File: src/rtl/dsp_mul_arbiter_pkg.sv
// Shared types and constants for the DSP multiplier arbiter.
// State encoding, tag width helper and default multiplier latency.
package dsp_arb_pkg;

  typedef enum logic [1:0] {
    ST_IDLE  = 2'd0,
    ST_RUN   = 2'd1,
    ST_DRAIN = 2'd2
  } state_e;

  localparam int DEF_MUL_LATENCY = 3;

  function automatic int tag_width(input int n);
    return (n < 2) ? 1 : $clog2(n);
  endfunction

endpackage

File: src/rtl/dsp_mul_arbiter_if.sv
// Requester, response and shared-multiplier signal bundle.
// slave = arbiter side, master = lanes plus multiplier side.
interface dsp_mul_arbiter_if #(
  parameter int N_REQ      = 4,
  parameter int DATA_WIDTH = 32
);

  logic [N_REQ-1:0]            req_valid;
  logic [N_REQ-1:0]            req_ready;
  logic [N_REQ*DATA_WIDTH-1:0] req_x;
  logic [N_REQ*DATA_WIDTH-1:0] req_y;

  logic [N_REQ-1:0]            resp_valid;
  logic [N_REQ-1:0]            resp_ready;
  logic [N_REQ*DATA_WIDTH-1:0] resp_product;

  logic                        mul_in_valid;
  logic [DATA_WIDTH-1:0]       mul_x;
  logic [DATA_WIDTH-1:0]       mul_y;
  logic                        mul_out_valid;
  logic [DATA_WIDTH-1:0]       mul_product;

  modport slave (
    input  req_valid, req_x, req_y,
    input  resp_ready,
    input  mul_out_valid, mul_product,
    output req_ready,
    output resp_valid, resp_product,
    output mul_in_valid, mul_x, mul_y
  );

  modport master (
    output req_valid, req_x, req_y,
    output resp_ready,
    output mul_out_valid, mul_product,
    input  req_ready,
    input  resp_valid, resp_product,
    input  mul_in_valid, mul_x, mul_y
  );

endinterface

File: src/rtl/dsp_mul_arbiter_rr_arbiter.sv
// Combinational round-robin arbiter: search upward from ptr_i
// with wrap, return one-hot grant and its index.
module rr_arbiter
  import dsp_arb_pkg::*;
#(
  parameter  int N_REQ = 4,
  localparam int TW    = tag_width(N_REQ)
) (
  input  logic [N_REQ-1:0] elig_i,
  input  logic [TW-1:0]    ptr_i,
  output logic [N_REQ-1:0] gnt_o,
  output logic [TW-1:0]    idx_o,
  output logic             any_o
);

  logic [TW-1:0] j;

  always_comb begin
    gnt_o = '0;
    idx_o = '0;
    any_o = 1'b0;
    j     = '0;
    for (int k = 0; k < N_REQ; k++) begin
      j = TW'((int'(ptr_i) + k) % N_REQ);
      if (!any_o && elig_i[j]) begin
        any_o    = 1'b1;
        idx_o    = j;
        gnt_o[j] = 1'b1;
      end
    end
  end

endmodule

File: src/rtl/dsp_mul_arbiter.sv
// Round-robin scheduler sharing one pipelined multiplier among N_REQ lanes.
// Define DSP_ARB_STATS_EN to add stat_issues/stat_conflicts counters.
module dsp_mul_arbiter
  import dsp_arb_pkg::*;
#(
  parameter int N_REQ       = 4,
  parameter int DATA_WIDTH  = 32,
  parameter int MUL_LATENCY = DEF_MUL_LATENCY
) (
  input  logic ap_clk,
  input  logic ap_rst_n,
  input  logic ap_start,
  output logic ap_idle,
  output logic ap_ready,
  output logic ap_done,
  dsp_mul_arbiter_if.slave bus,
`ifdef DSP_ARB_STATS_EN
  output logic [31:0] stat_issues,
  output logic [31:0] stat_conflicts,
`endif
  output logic err
);

  localparam int TW = tag_width(N_REQ);
  localparam int DW = DATA_WIDTH;

  typedef struct packed {
    logic          v;
    logic [TW-1:0] id;
  } tag_t;

  state_e state_q;
  logic   idle_q;
  logic   ready_q;
  logic   done_q;

  logic [N_REQ-1:0] out_q;
  logic [N_REQ-1:0] elig;
  logic [N_REQ-1:0] gnt;
  logic [TW-1:0]    gidx;
  logic             gany;
  logic [TW-1:0]    ptr_q;
  logic [TW-1:0]    ptr_d;

  logic [N_REQ-1:0][DW-1:0] rx;
  logic [N_REQ-1:0][DW-1:0] ry;

  tag_t                      iss_q;
  tag_t [MUL_LATENCY-1:0]    sr_q;
  tag_t                      tail;
  logic                      pipe_empty;

  logic                      mul_v_q;
  logic [DW-1:0]             mul_x_q;
  logic [DW-1:0]             mul_y_q;

  logic [N_REQ-1:0]          resp_v_q;
  logic [N_REQ-1:0][DW-1:0]  resp_p_q;
  logic                      err_q;

  assign rx = bus.req_x;
  assign ry = bus.req_y;

  // A lane with an op in flight or an unconsumed product is not eligible.
  assign elig = (state_q == ST_RUN) ? (bus.req_valid & ~out_q) : '0;

  rr_arbiter #(.N_REQ(N_REQ)) u_rr (
    .elig_i (elig),
    .ptr_i  (ptr_q),
    .gnt_o  (gnt),
    .idx_o  (gidx),
    .any_o  (gany)
  );

  assign ptr_d = (gidx == TW'(N_REQ - 1)) ? '0 : gidx + 1'b1;

  assign tail = sr_q[MUL_LATENCY-1];

  always_comb begin
    pipe_empty = !iss_q.v;
    for (int k = 0; k < MUL_LATENCY; k++) begin
      if (sr_q[k].v) pipe_empty = 1'b0;
    end
  end

  always_ff @(posedge ap_clk or negedge ap_rst_n) begin
    if (!ap_rst_n) begin
      state_q <= ST_IDLE;
      idle_q  <= 1'b1;
      ready_q <= 1'b0;
      done_q  <= 1'b0;
    end else begin
      done_q <= 1'b0;
      unique case (state_q)
        ST_IDLE: begin
          if (ap_start) begin
            state_q <= ST_RUN;
            idle_q  <= 1'b0;
            ready_q <= 1'b1;
          end
        end
        ST_RUN: begin
          if (!ap_start) begin
            state_q <= ST_DRAIN;
            ready_q <= 1'b0;
          end
        end
        ST_DRAIN: begin
          if (ap_start) begin
            state_q <= ST_RUN;
            ready_q <= 1'b1;
          end else if (pipe_empty && !(|resp_v_q)) begin
            state_q <= ST_IDLE;
            idle_q  <= 1'b1;
            done_q  <= 1'b1;
          end
        end
        default: begin
          state_q <= ST_IDLE;
          idle_q  <= 1'b1;
          ready_q <= 1'b0;
        end
      endcase
    end
  end

  // Issue register plus tag delay line matching the multiplier latency.
  always_ff @(posedge ap_clk or negedge ap_rst_n) begin
    if (!ap_rst_n) begin
      ptr_q   <= '0;
      mul_v_q <= 1'b0;
      mul_x_q <= '0;
      mul_y_q <= '0;
      iss_q   <= '0;
      sr_q    <= '0;
    end else begin
      mul_v_q  <= gany;
      iss_q.v  <= gany;
      iss_q.id <= gidx;
      sr_q[0]  <= iss_q;
      for (int k = 1; k < MUL_LATENCY; k++) begin
        sr_q[k] <= sr_q[k-1];
      end
      if (gany) begin
        ptr_q   <= ptr_d;
        mul_x_q <= rx[gidx];
        mul_y_q <= ry[gidx];
      end
    end
  end

  always_ff @(posedge ap_clk or negedge ap_rst_n) begin
    if (!ap_rst_n) begin
      out_q    <= '0;
      resp_v_q <= '0;
      resp_p_q <= '0;
      err_q    <= 1'b0;
    end else begin
      for (int i = 0; i < N_REQ; i++) begin
        if (resp_v_q[i] && bus.resp_ready[i]) begin
          resp_v_q[i] <= 1'b0;
          out_q[i]    <= 1'b0;
        end
      end
      if (gany) out_q[gidx] <= 1'b1;
      if (bus.mul_out_valid && tail.v) begin
        resp_v_q[tail.id] <= 1'b1;
        resp_p_q[tail.id] <= bus.mul_product;
      end
      if (bus.mul_out_valid != tail.v) err_q <= 1'b1;
    end
  end

`ifdef DSP_ARB_STATS_EN
  logic [31:0] iss_cnt_q;
  logic [31:0] conf_cnt_q;

  always_ff @(posedge ap_clk or negedge ap_rst_n) begin
    if (!ap_rst_n) begin
      iss_cnt_q  <= '0;
      conf_cnt_q <= '0;
    end else if (state_q == ST_IDLE && ap_start) begin
      iss_cnt_q  <= '0;
      conf_cnt_q <= '0;
    end else begin
      if (gany) iss_cnt_q <= iss_cnt_q + 32'd1;
      if ($countones(elig) >= 2) conf_cnt_q <= conf_cnt_q + 32'd1;
    end
  end

  assign stat_issues    = iss_cnt_q;
  assign stat_conflicts = conf_cnt_q;
`endif

  assign ap_idle          = idle_q;
  assign ap_ready         = ready_q;
  assign ap_done          = done_q;
  assign bus.req_ready    = gnt;
  assign bus.resp_valid   = resp_v_q;
  assign bus.resp_product = resp_p_q;
  assign bus.mul_in_valid = mul_v_q;
  assign bus.mul_x        = mul_x_q;
  assign bus.mul_y        = mul_y_q;
  assign err              = err_q;

endmodule

File: src/flat_wrapper.sv
// flat-port wrapper written by rule: the top's interface ports become plain ports
module dsp_mul_arbiter_flat import dsp_arb_pkg::*;
#(
  parameter int N_REQ       = 4,
  parameter int DATA_WIDTH  = 32,
  parameter int MUL_LATENCY = DEF_MUL_LATENCY
)
  (ap_clk, ap_rst_n, ap_start, ap_idle, ap_ready, ap_done, err, bus_req_valid, bus_req_x, bus_req_y, bus_resp_ready, bus_mul_out_valid, bus_mul_product, bus_req_ready, bus_resp_valid, bus_resp_product, bus_mul_in_valid, bus_mul_x, bus_mul_y);
  dsp_mul_arbiter_if #(.N_REQ(N_REQ), .DATA_WIDTH(DATA_WIDTH)) bus_i ();
  input  logic ap_clk;
  input  logic ap_rst_n;
  input  logic ap_start;
  output logic ap_idle;
  output logic ap_ready;
  output logic ap_done;
  output logic err;
  input wire logic [$bits(bus_i.req_valid)-1:0] bus_req_valid;
  input wire logic [$bits(bus_i.req_x)-1:0] bus_req_x;
  input wire logic [$bits(bus_i.req_y)-1:0] bus_req_y;
  input wire logic [$bits(bus_i.resp_ready)-1:0] bus_resp_ready;
  input wire logic [$bits(bus_i.mul_out_valid)-1:0] bus_mul_out_valid;
  input wire logic [$bits(bus_i.mul_product)-1:0] bus_mul_product;
  output wire logic [$bits(bus_i.req_ready)-1:0] bus_req_ready;
  output wire logic [$bits(bus_i.resp_valid)-1:0] bus_resp_valid;
  output wire logic [$bits(bus_i.resp_product)-1:0] bus_resp_product;
  output wire logic [$bits(bus_i.mul_in_valid)-1:0] bus_mul_in_valid;
  output wire logic [$bits(bus_i.mul_x)-1:0] bus_mul_x;
  output wire logic [$bits(bus_i.mul_y)-1:0] bus_mul_y;
  assign bus_i.req_valid = bus_req_valid;
  assign bus_i.req_x = bus_req_x;
  assign bus_i.req_y = bus_req_y;
  assign bus_i.resp_ready = bus_resp_ready;
  assign bus_i.mul_out_valid = bus_mul_out_valid;
  assign bus_i.mul_product = bus_mul_product;
  assign bus_req_ready = bus_i.req_ready;
  assign bus_resp_valid = bus_i.resp_valid;
  assign bus_resp_product = bus_i.resp_product;
  assign bus_mul_in_valid = bus_i.mul_in_valid;
  assign bus_mul_x = bus_i.mul_x;
  assign bus_mul_y = bus_i.mul_y;
  dsp_mul_arbiter #(.N_REQ(N_REQ), .DATA_WIDTH(DATA_WIDTH), .MUL_LATENCY(MUL_LATENCY)) u_core (.ap_clk(ap_clk), .ap_rst_n(ap_rst_n), .ap_start(ap_start), .ap_idle(ap_idle), .ap_ready(ap_ready), .ap_done(ap_done), .bus(bus_i), .err(err));
endmodule
File: config.mk
export PLATFORM = asap7
export DESIGN_NAME = dsp_mul_arbiter_flat
export DESIGN_NICKNAME = d
export VERILOG_FILES = /design/src/rtl/dsp_mul_arbiter_pkg.sv /design/src/rtl/dsp_mul_arbiter_if.sv /design/src/rtl/dsp_mul_arbiter_rr_arbiter.sv /design/src/rtl/dsp_mul_arbiter.sv /design/src/flat_wrapper.sv
export SDC_FILE = /design/constraint.sdc
export NUM_CORES = 1
export LEC_CHECK = 0
export BUFFER_PORTS_ARGS = -buffer_cell BUFx2_ASAP7_75t_R
export CAP_MARGIN = 20
export CELL_PAD_IN_SITES_DETAIL_PLACEMENT = 1
export CELL_PAD_IN_SITES_GLOBAL_PLACEMENT = 2
export CORE_UTILIZATION = 35
export CORNER = BC
export DETAILED_ROUTE_END_ITERATION = 6
export PLACE_DENSITY_LB_ADDON = 0.1
export SLEW_MARGIN = 20
export SYNTH_ARGS = -nofsm -noshare
export SYNTH_HDL_FRONTEND = slang
export SYNTH_HIERARCHICAL = 1
export SYNTH_MINIMUM_KEEP_SIZE = 0
export SYNTH_SLANG_ARGS = --single-unit
export TNS_END_PERCENT = 10
File: constraint.sdc
# times in ps, capacitances in fF
create_clock -name ap_clk -period 705 [get_ports ap_clk]
set_input_delay 70.5 -clock ap_clk [delete_from_list [all_inputs] [get_ports ap_clk]]
set_output_delay 70.5 -clock ap_clk [all_outputs]
set_load 1 [all_outputs]
* Yosys cells after proc, flatten, opt, wreduce, memory -nomap -nowiden
Cells that the tools add are included.
Word-level totals: flip-flop bits (word level) 220, bits of input ports 300, output and inout port bits 205, logic and storage cells 151
Operators by class: $add $sub $neg 4, magnitude comparators 12, equal/unequal tests 10, muxes and demuxes 69, bitwise gates (word level) 8, reductions and logical operators 26
Operator list (count):
- $bmux W32 S2 | 2
- $bwmux W128 | 1
- $mux W32 | 3
- $demux W32 S2 | 1
- $mux W1 | 33
- $mux W4 | 7
- $or A4 B4 Y4 | 5
- $lt A2 B3 Y1 const B | 6
- $mux W2 | 9
- $logic_and A1 B1 Y1 | 15
- $demux W1 S2 | 6
- $ge A2 B1 Y1 const B | 6
- $bmux W1 S2 | 4
- $ne A2 B2 Y1 const B | 3
- $pmux W2 S3 | 1
- $logic_not A1 Y1 | 5
- $add A2 B1 Y2 const B | 2
- $add A2 B2 Y2 const B | 2
- $and A4 B4 Y4 | 1
- $eq A2 B2 Y1 const B | 2
- $ne A2 B1 Y1 const B | 2
- $not A4 Y4 | 1
- $reduce_and A4 Y1 | 1
- $reduce_or A4 Y1 | 1
- other kinds (10) | 10

* Depth between registers and ports, before layout
depth after elaboration 21, depth in mapped cells 14, gate-level depth less buffers 9

* Cells and area by module
The synthesis kept the hierarchy.
By module, submodules not included:
- dsp_mul_arbiter | times used 1, cells an instance 1243, area each 177.963 µm², seq. area each 83.398 µm²
- rr_arbiter | times used 1, cells an instance 33, area each 3.645 µm², seq. area each 0.000 µm²

* Least setup slack after synthesis
No wires, ideal clock.
path type reg-to-reg, start point register u_core.state_q[0], end point register u_core.mul_x_q[0] (netlist: u_core/bus.mul_x[0]), setup time 15.4 ps, arrival time 267.9 ps, required time 689.6 ps, path slack 421.7 ps, cell stages (with the launch flop) 15, buffers on the path 5, period minus slack after synthesis 283.3 ps, path through DFFASRHQNx1 -> BUFx2 -> INVx1 -> AND2x2 -> AND3x1 -> BUFx12f -> INVx1 -> OR3x1 -> OA211x2 -> BUFx6f -> INVx2 -> BUFx4f -> BUFx3 -> AOI21x1 -> AOI221x1
Between the ends: cells in the longest elaborated chain, start to end 16, elaborated cells between the ends (all ways) 26, those cells by class eq/ne (1); mux (19); reduce/logical (6)
Ends and longest elaborated chain:
- from (decl) | line dsp_mul_arbiter.sv:32 | state_e state_q;
- from (signal assigned) | line dsp_mul_arbiter.sv:88 | state_q <= ST_IDLE;
- from (signal assigned) | line dsp_mul_arbiter.sv:97 | state_q <= ST_RUN;
- from (signal assigned) | line dsp_mul_arbiter.sv:104 | state_q <= ST_DRAIN;
- $eq A2 B1 Y1 (*) | line dsp_mul_arbiter.sv:65 | assign elig = (state_q == ST_RUN) ? (bus.req_valid & ~out_q) : '0;
- $mux W4 (*) | line dsp_mul_arbiter.sv:65
- via u_core.elig[0] | line dsp_mul_arbiter.sv:38 | logic [N_REQ-1:0] elig;
- $bmux W1 S2 | line dsp_mul_arbiter_rr_arbiter.sv:25 | if (!any_o && elig_i[j]) begin
- $mux W1 (implied by the code) | line dsp_mul_arbiter_rr_arbiter.sv:25
- $mux W1 | line dsp_mul_arbiter_rr_arbiter.sv:25
- $logic_not A1 Y1 | line dsp_mul_arbiter_rr_arbiter.sv:25
- $logic_and A1 B1 Y1 | line dsp_mul_arbiter_rr_arbiter.sv:25
- (+2 left out)
- $logic_and A1 B1 Y1 | line dsp_mul_arbiter_rr_arbiter.sv:25
- $mux W1 | line dsp_mul_arbiter_rr_arbiter.sv:25
- $logic_not A1 Y1 | line dsp_mul_arbiter_rr_arbiter.sv:25
- $logic_and A1 B1 Y1 | line dsp_mul_arbiter_rr_arbiter.sv:25
- $mux W2 (*) | line dsp_mul_arbiter_rr_arbiter.sv:25
- via u_core.gidx[0] | line dsp_mul_arbiter.sv:40 | logic [TW-1:0] gidx;
- $bmux W32 S2 (*) | line dsp_mul_arbiter.sv:146 | mul_x_q <= rx[gidx];
- $mux W32 (implied by the code) (*) | line dsp_mul_arbiter.sv:146
- to (signal assigned) | line dsp_mul_arbiter.sv:146
- to (decl) | line dsp_mul_arbiter.sv:54 | logic [DW-1:0] mul_x_q;
Mark *: on every way through the listed nets, which the timed path passes. The rest lies on a longest branch. The select of a mux whose other input is x is not followed. A chain may end at the register's enable or synchronous reset.

* Final worst setup path
start point register u_core.state_q[0], end point register u_core.mul_y_q[19] (netlist: u_core/bus.mul_y[19])
Between the ends: cells in the longest elaborated chain, start to end 16, elaborated cells between the ends (all ways) 26, those cells by class eq/ne (1); mux (19); reduce/logical (6)
Ends and longest elaborated chain:
- $eq A2 B1 Y1 (*) | line dsp_mul_arbiter.sv:65
- $mux W4 (*) | line dsp_mul_arbiter.sv:65
- via u_core.elig[0] | line dsp_mul_arbiter.sv:38
- $bmux W1 S2 | line dsp_mul_arbiter_rr_arbiter.sv:25
- $mux W1 (implied by the code) | line dsp_mul_arbiter_rr_arbiter.sv:25
- $mux W1 | line dsp_mul_arbiter_rr_arbiter.sv:25
- $logic_not A1 Y1 | line dsp_mul_arbiter_rr_arbiter.sv:25
- $logic_and A1 B1 Y1 | line dsp_mul_arbiter_rr_arbiter.sv:25
- (+2 left out)
- $logic_and A1 B1 Y1 | line dsp_mul_arbiter_rr_arbiter.sv:25
- $mux W1 | line dsp_mul_arbiter_rr_arbiter.sv:25
- $logic_not A1 Y1 | line dsp_mul_arbiter_rr_arbiter.sv:25
- $logic_and A1 B1 Y1 | line dsp_mul_arbiter_rr_arbiter.sv:25
- $mux W2 (*) | line dsp_mul_arbiter_rr_arbiter.sv:25
- via u_core.gidx[0] | line dsp_mul_arbiter.sv:40
- $bmux W32 S2 (*) | line dsp_mul_arbiter.sv:147 | mul_y_q <= ry[gidx];
- $mux W32 (implied by the code) (*) | line dsp_mul_arbiter.sv:147
- to (signal assigned) | line dsp_mul_arbiter.sv:147
- to (decl) | line dsp_mul_arbiter.sv:55 | logic [DW-1:0] mul_y_q;
Marks and branches as above.

==> metrics.log <==
INFO  metric timing_worst_slew_pin_value = 244 ps
INFO  metric vias_in_the_first_global_route = 14.6k
INFO  metric first_pass_grt_wire_length = 8770 um
INFO  metric synth_top_cell_by_area = DFFASRHQNx1_ASAP7_75t_R
INFO  metric synth_top_cells_by_area = DFFASRHQNx1_ASAP7_75t_R, AOI221x1_ASAP7_75t_R, INVx1_ASAP7_75t_R, AND5x1_ASAP7_75t_R, AO21x2_ASAP7_75t_R
INFO  metric syn-instance-count = 1276
INFO  metric layout_setup_ws = 216 ps
INFO  metric antenna-diode-count = 0
INFO  metric r2r_end = u_core/bus.mul_y[19]
INFO  metric worst_setup_path_start_kind = flop
INFO  metric critPathBufInv = 4
INFO  metric slowest_stage = OA211x2_ASAP7_75t_R
INFO  metric drt_wl_total = 6040 um
INFO  metric max_stage_delay = 77 ps
INFO  metric multi_input_logic_area = 74.3 sq um
INFO  metric post_cts_resized = 0
INFO  metric ys.flop_type = DFFASRHQNx1_ASAP7_75t_R
INFO  metric slew_headroom = 23.7%
INFO  metric vdd_drop_max = 2.43 mV
INFO  metric finalCritPeriodShare = 69.3%
INFO  metric post-route-min-period = 489 ps
INFO  metric power.density = 8970 nW/um^2
INFO  metric die_area = 614 sq um
INFO  metric initial_utilization = 35.2%
INFO  metric synthDistinctLibCells = 37
INFO  metric cts.htree.levels = 1
INFO  metric min_delay_path_depth = 2
INFO  metric cp_data_required_time = 754 ps
INFO  metric register_area = 83.4 sq um
INFO  metric ff2ff_path_depth = 11
INFO  metric crit_path_max_fanout = 71
INFO  metric chipHeight = 24.8 um
INFO  metric timing_worst_setup_path_type = flop to flop
INFO  metric io_buffer_count = 504
INFO  metric post_synth_instance_area = 182 sq um
INFO  metric fraction_of_registers_with_async_set_or_reset_after_synthesis = 100%
INFO  metric timing.hold.ws = 15.9 ps
INFO  metric maximum_number_of_pins_on_one_net_before_global_route_repair = 129
INFO  metric setup_tns = 0 ps
INFO  metric final_core_util = 44.8%
INFO  metric routed_via_density = 7.19
INFO  metric setup.reg_to_reg.worst_slack = 216 ps
INFO  metric area.growth.synth_to_final = 27.2%
INFO  metric io_pins = 505
INFO  metric synth_seq_cells = 220
INFO  metric fmax = 2.05 GHz
INFO  metric clock_tree_buffer_depth = 3
INFO  metric insertion_delay = 62 ps
INFO  metric timing_max_transition_violations_final = 0
INFO  metric ant_nets = 0
INFO  metric dr.first_iter.drc_count = 289
INFO  metric critical_path.cell_chain = INVx1, AND2x2, AND3x1, INVx1, OR3x1, OA211x2, BUFx6f, BUFx16f, AND2x2, AOI21x1, AOI221x1
INFO  metric tritoncts = done
INFO  metric setup.worst_path.end_class = flop
INFO  metric fillers = 3492
INFO  metric numCtsBuffers = 14
INFO  metric first_pass_iters = 4
INFO  metric design.core.area = 516 sq um
INFO  metric share_of_synthesized_area_occupied_by_flip_flops_and_latches = 45.9%
INFO  metric place_hpwl = 4360 um
INFO  metric avgRoutedWirePerCell = 2.90 um
INFO  metric die_width = 24.8 um
INFO  metric report.power.total = 2.07 mW
INFO  metric vias = 15.0k
INFO  metric cts.root.buffer_cell = BUFx8_ASAP7_75t_R
INFO  metric fraction_of_layout_cells_with_a_size_suffix_above_1 = 42.7%
INFO  metric avgSynthCellArea = 0.142 sq um
INFO  metric grt_setup_unrepaired = false
INFO  metric overflow = 0
INFO  metric worst_slack_at_placement = 162 ps
INFO  metric worstHoldStart = bus_resp_ready[1]
INFO  metric finalHoldViolations = 0
INFO  metric cp_top_family = simple AND/OR/NAND/NOR gates
INFO  metric grt_usage = 11.5%
INFO  metric floorplan.rows = 84
INFO  metric synth_warnings = 34
INFO  metric skew = 4.57 ps
INFO  metric maxCapViolCount = 0
INFO  metric run_status = finished, final reports clean
INFO  metric post-synth-top-area-fraction = 45.9%
INFO  metric timing.hold.worst_endpoint = u_core/bus.resp_valid[1]
INFO  metric timing.rr.start = u_core/state_q[0]
INFO  metric power_leakage = 114 nW
INFO  metric final_setup_violation_count = 0
INFO  metric drt_drc_violations_left = 0
INFO  metric worstPathArrival = 538 ps
INFO  metric tritoncts_num_sinks = 220
INFO  metric post_cts_hold_buffer_count = 0
INFO  metric layout.nets = 2210
INFO  metric postCtsSetupRepairBufs = 0
INFO  metric hold_path.class = input pin to flop
INFO  metric clkSlewWorstSetupHoldPaths = 14 ps
INFO  metric gp_congestion = 0.582
==> synth_stat cells, types with 3 or more instances <==
cell type,count
INVx1_ASAP7_75t_R,283
DFFASRHQNx1_ASAP7_75t_R,220
AND5x1_ASAP7_75t_R,97
AO21x2_ASAP7_75t_R,87
AOI21x1_ASAP7_75t_R,70
NAND2x1_ASAP7_75t_R,69
AND2x2_ASAP7_75t_R,67
OA211x2_ASAP7_75t_R,67
BUFx2_ASAP7_75t_R,65
AOI221x1_ASAP7_75t_R,64
OA21x2_ASAP7_75t_R,38
BUFx3_ASAP7_75t_R,36
OR5x1_ASAP7_75t_R,32
AO21x1_ASAP7_75t_R,22
BUFx6f_ASAP7_75t_R,16
OAI21x1_ASAP7_75t_R,5
AND3x1_ASAP7_75t_R,4
INVx2_ASAP7_75t_R,4
AND4x1_ASAP7_75t_R,3
OR3x1_ASAP7_75t_R,3
OR4x2_ASAP7_75t_R,3
==> cells in the final DEF, fill, tap and decap left out, types with 2 or more instances in the layout <==
| cell | n |
|---|---|
| BUFx2_ASAP7_75t_R | 504 |
| INVx1_ASAP7_75t_R | 283 |
| DFFASRHQNx1_ASAP7_75t_R | 220 |
| TIEHIx1_ASAP7_75t_R | 220 |
| AND5x1_ASAP7_75t_R | 97 |
| AO21x2_ASAP7_75t_R | 87 |
| AOI21x1_ASAP7_75t_R | 70 |
| NAND2x1_ASAP7_75t_R | 69 |
| OA211x2_ASAP7_75t_R | 67 |
| AND2x2_ASAP7_75t_R | 67 |
| AOI221x1_ASAP7_75t_R | 64 |
| OA21x2_ASAP7_75t_R | 38 |
| OR5x1_ASAP7_75t_R | 32 |
| AO21x1_ASAP7_75t_R | 22 |
| BUFx16f_ASAP7_75t_R | 19 |
| BUFx3_ASAP7_75t_R | 6 |
| BUFx8_ASAP7_75t_R | 5 |
| OAI21x1_ASAP7_75t_R | 5 |
| BUFx12_ASAP7_75t_R | 4 |
| AND3x1_ASAP7_75t_R | 4 |
| INVx2_ASAP7_75t_R | 4 |
| OR4x2_ASAP7_75t_R | 3 |
| AND4x1_ASAP7_75t_R | 3 |
| OR3x1_ASAP7_75t_R | 3 |
| BUFx6f_ASAP7_75t_R | 3 |
| INVx4_ASAP7_75t_R | 2 |
| OA22x2_ASAP7_75t_R | 2 |
| AO22x1_ASAP7_75t_R | 2 |
==> metal layers <==
layer,vias up,wire (um),global-route usage (%)
M6,0,0,0
M1,5436,-,-
M7,-,0,0
M4,320,730,6.31
M5,4,511,5.99
M2,8287,2150,23.7
M3,958,2650,21.1
==> cell type report <==
class	count	area share (%)
clock inverters	2	0.0757
repair buffers	520	17.3
flip-flops and latches	220	36.1
inverters	290	5.60
well taps	168	2.12
tie cells	220	4.16
multi-input cells	644	32.2
clock buffers	22	2.48
==> where the power goes <==
part	switching [mW]	internal, mW
registers	0.0984	0.688
clock network	0.176	0.228
logic	0.455	0.426
total	0.729	1.34
==> flip-flops by register name, summed over array words and instances, names as in the netlist <==
register,count
u_core/bus.resp_product,128
u_core/bus.mul_x,32
u_core/bus.mul_y,32
u_core/sr_q,9
u_core/bus.resp_valid,4
u_core/out_q,4
u_core/iss_q,2
u_core/ptr_q,2
u_core/state_q,2
u_core/ap_done,1
u_core/ap_idle,1
u_core/ap_ready,1
u_core/bus.mul_in_valid,1
u_core/err,1
==> kinds of logic (layout without fill, tap and decap cells) <==
group / after synthesis / in the layout / synth area share, %
xor gates and xnor gates: 2 / 2 / 0.185
and+or+nand+nor: 283 / 283 / 15.8
DFF: 220 / 220 / 45.9
other: 1 / 220 / 0.0241
AOI/OAI and AO/OA: 359 / 359 / 24.9
buffers and inverters: 411 / 834 / 13.2
==> how the worst max path moves through the flow <==
stage / from / endpoint / cells after the start
final: u_core/state_q[0] / u_core/bus.mul_y[19] / 11
after global routing: u_core/state_q[0] / u_core/bus.mul_y[20] / 11
after CTS: u_core/state_q[0] / u_core/bus.mul_y[18] / 10
after global placement: u_core/state_q[0] / u_core/bus.mul_y[11] / 10
after detailed placement: u_core/state_q[0] / u_core/bus.mul_y[26] / 10
after floorplan: u_core/state_q[0] / u_core/bus.mul_x[0] / 14
==> metrics by stage <==
step,instances,cell area (sq um)
after floorplan,1495,191
after global placement,2055,223
after detailed placement,2055,223
after CTS,2079,229
after global routing,2086,231
final,2086,231
No activity file was read; power rests on OpenSTA's default activity.
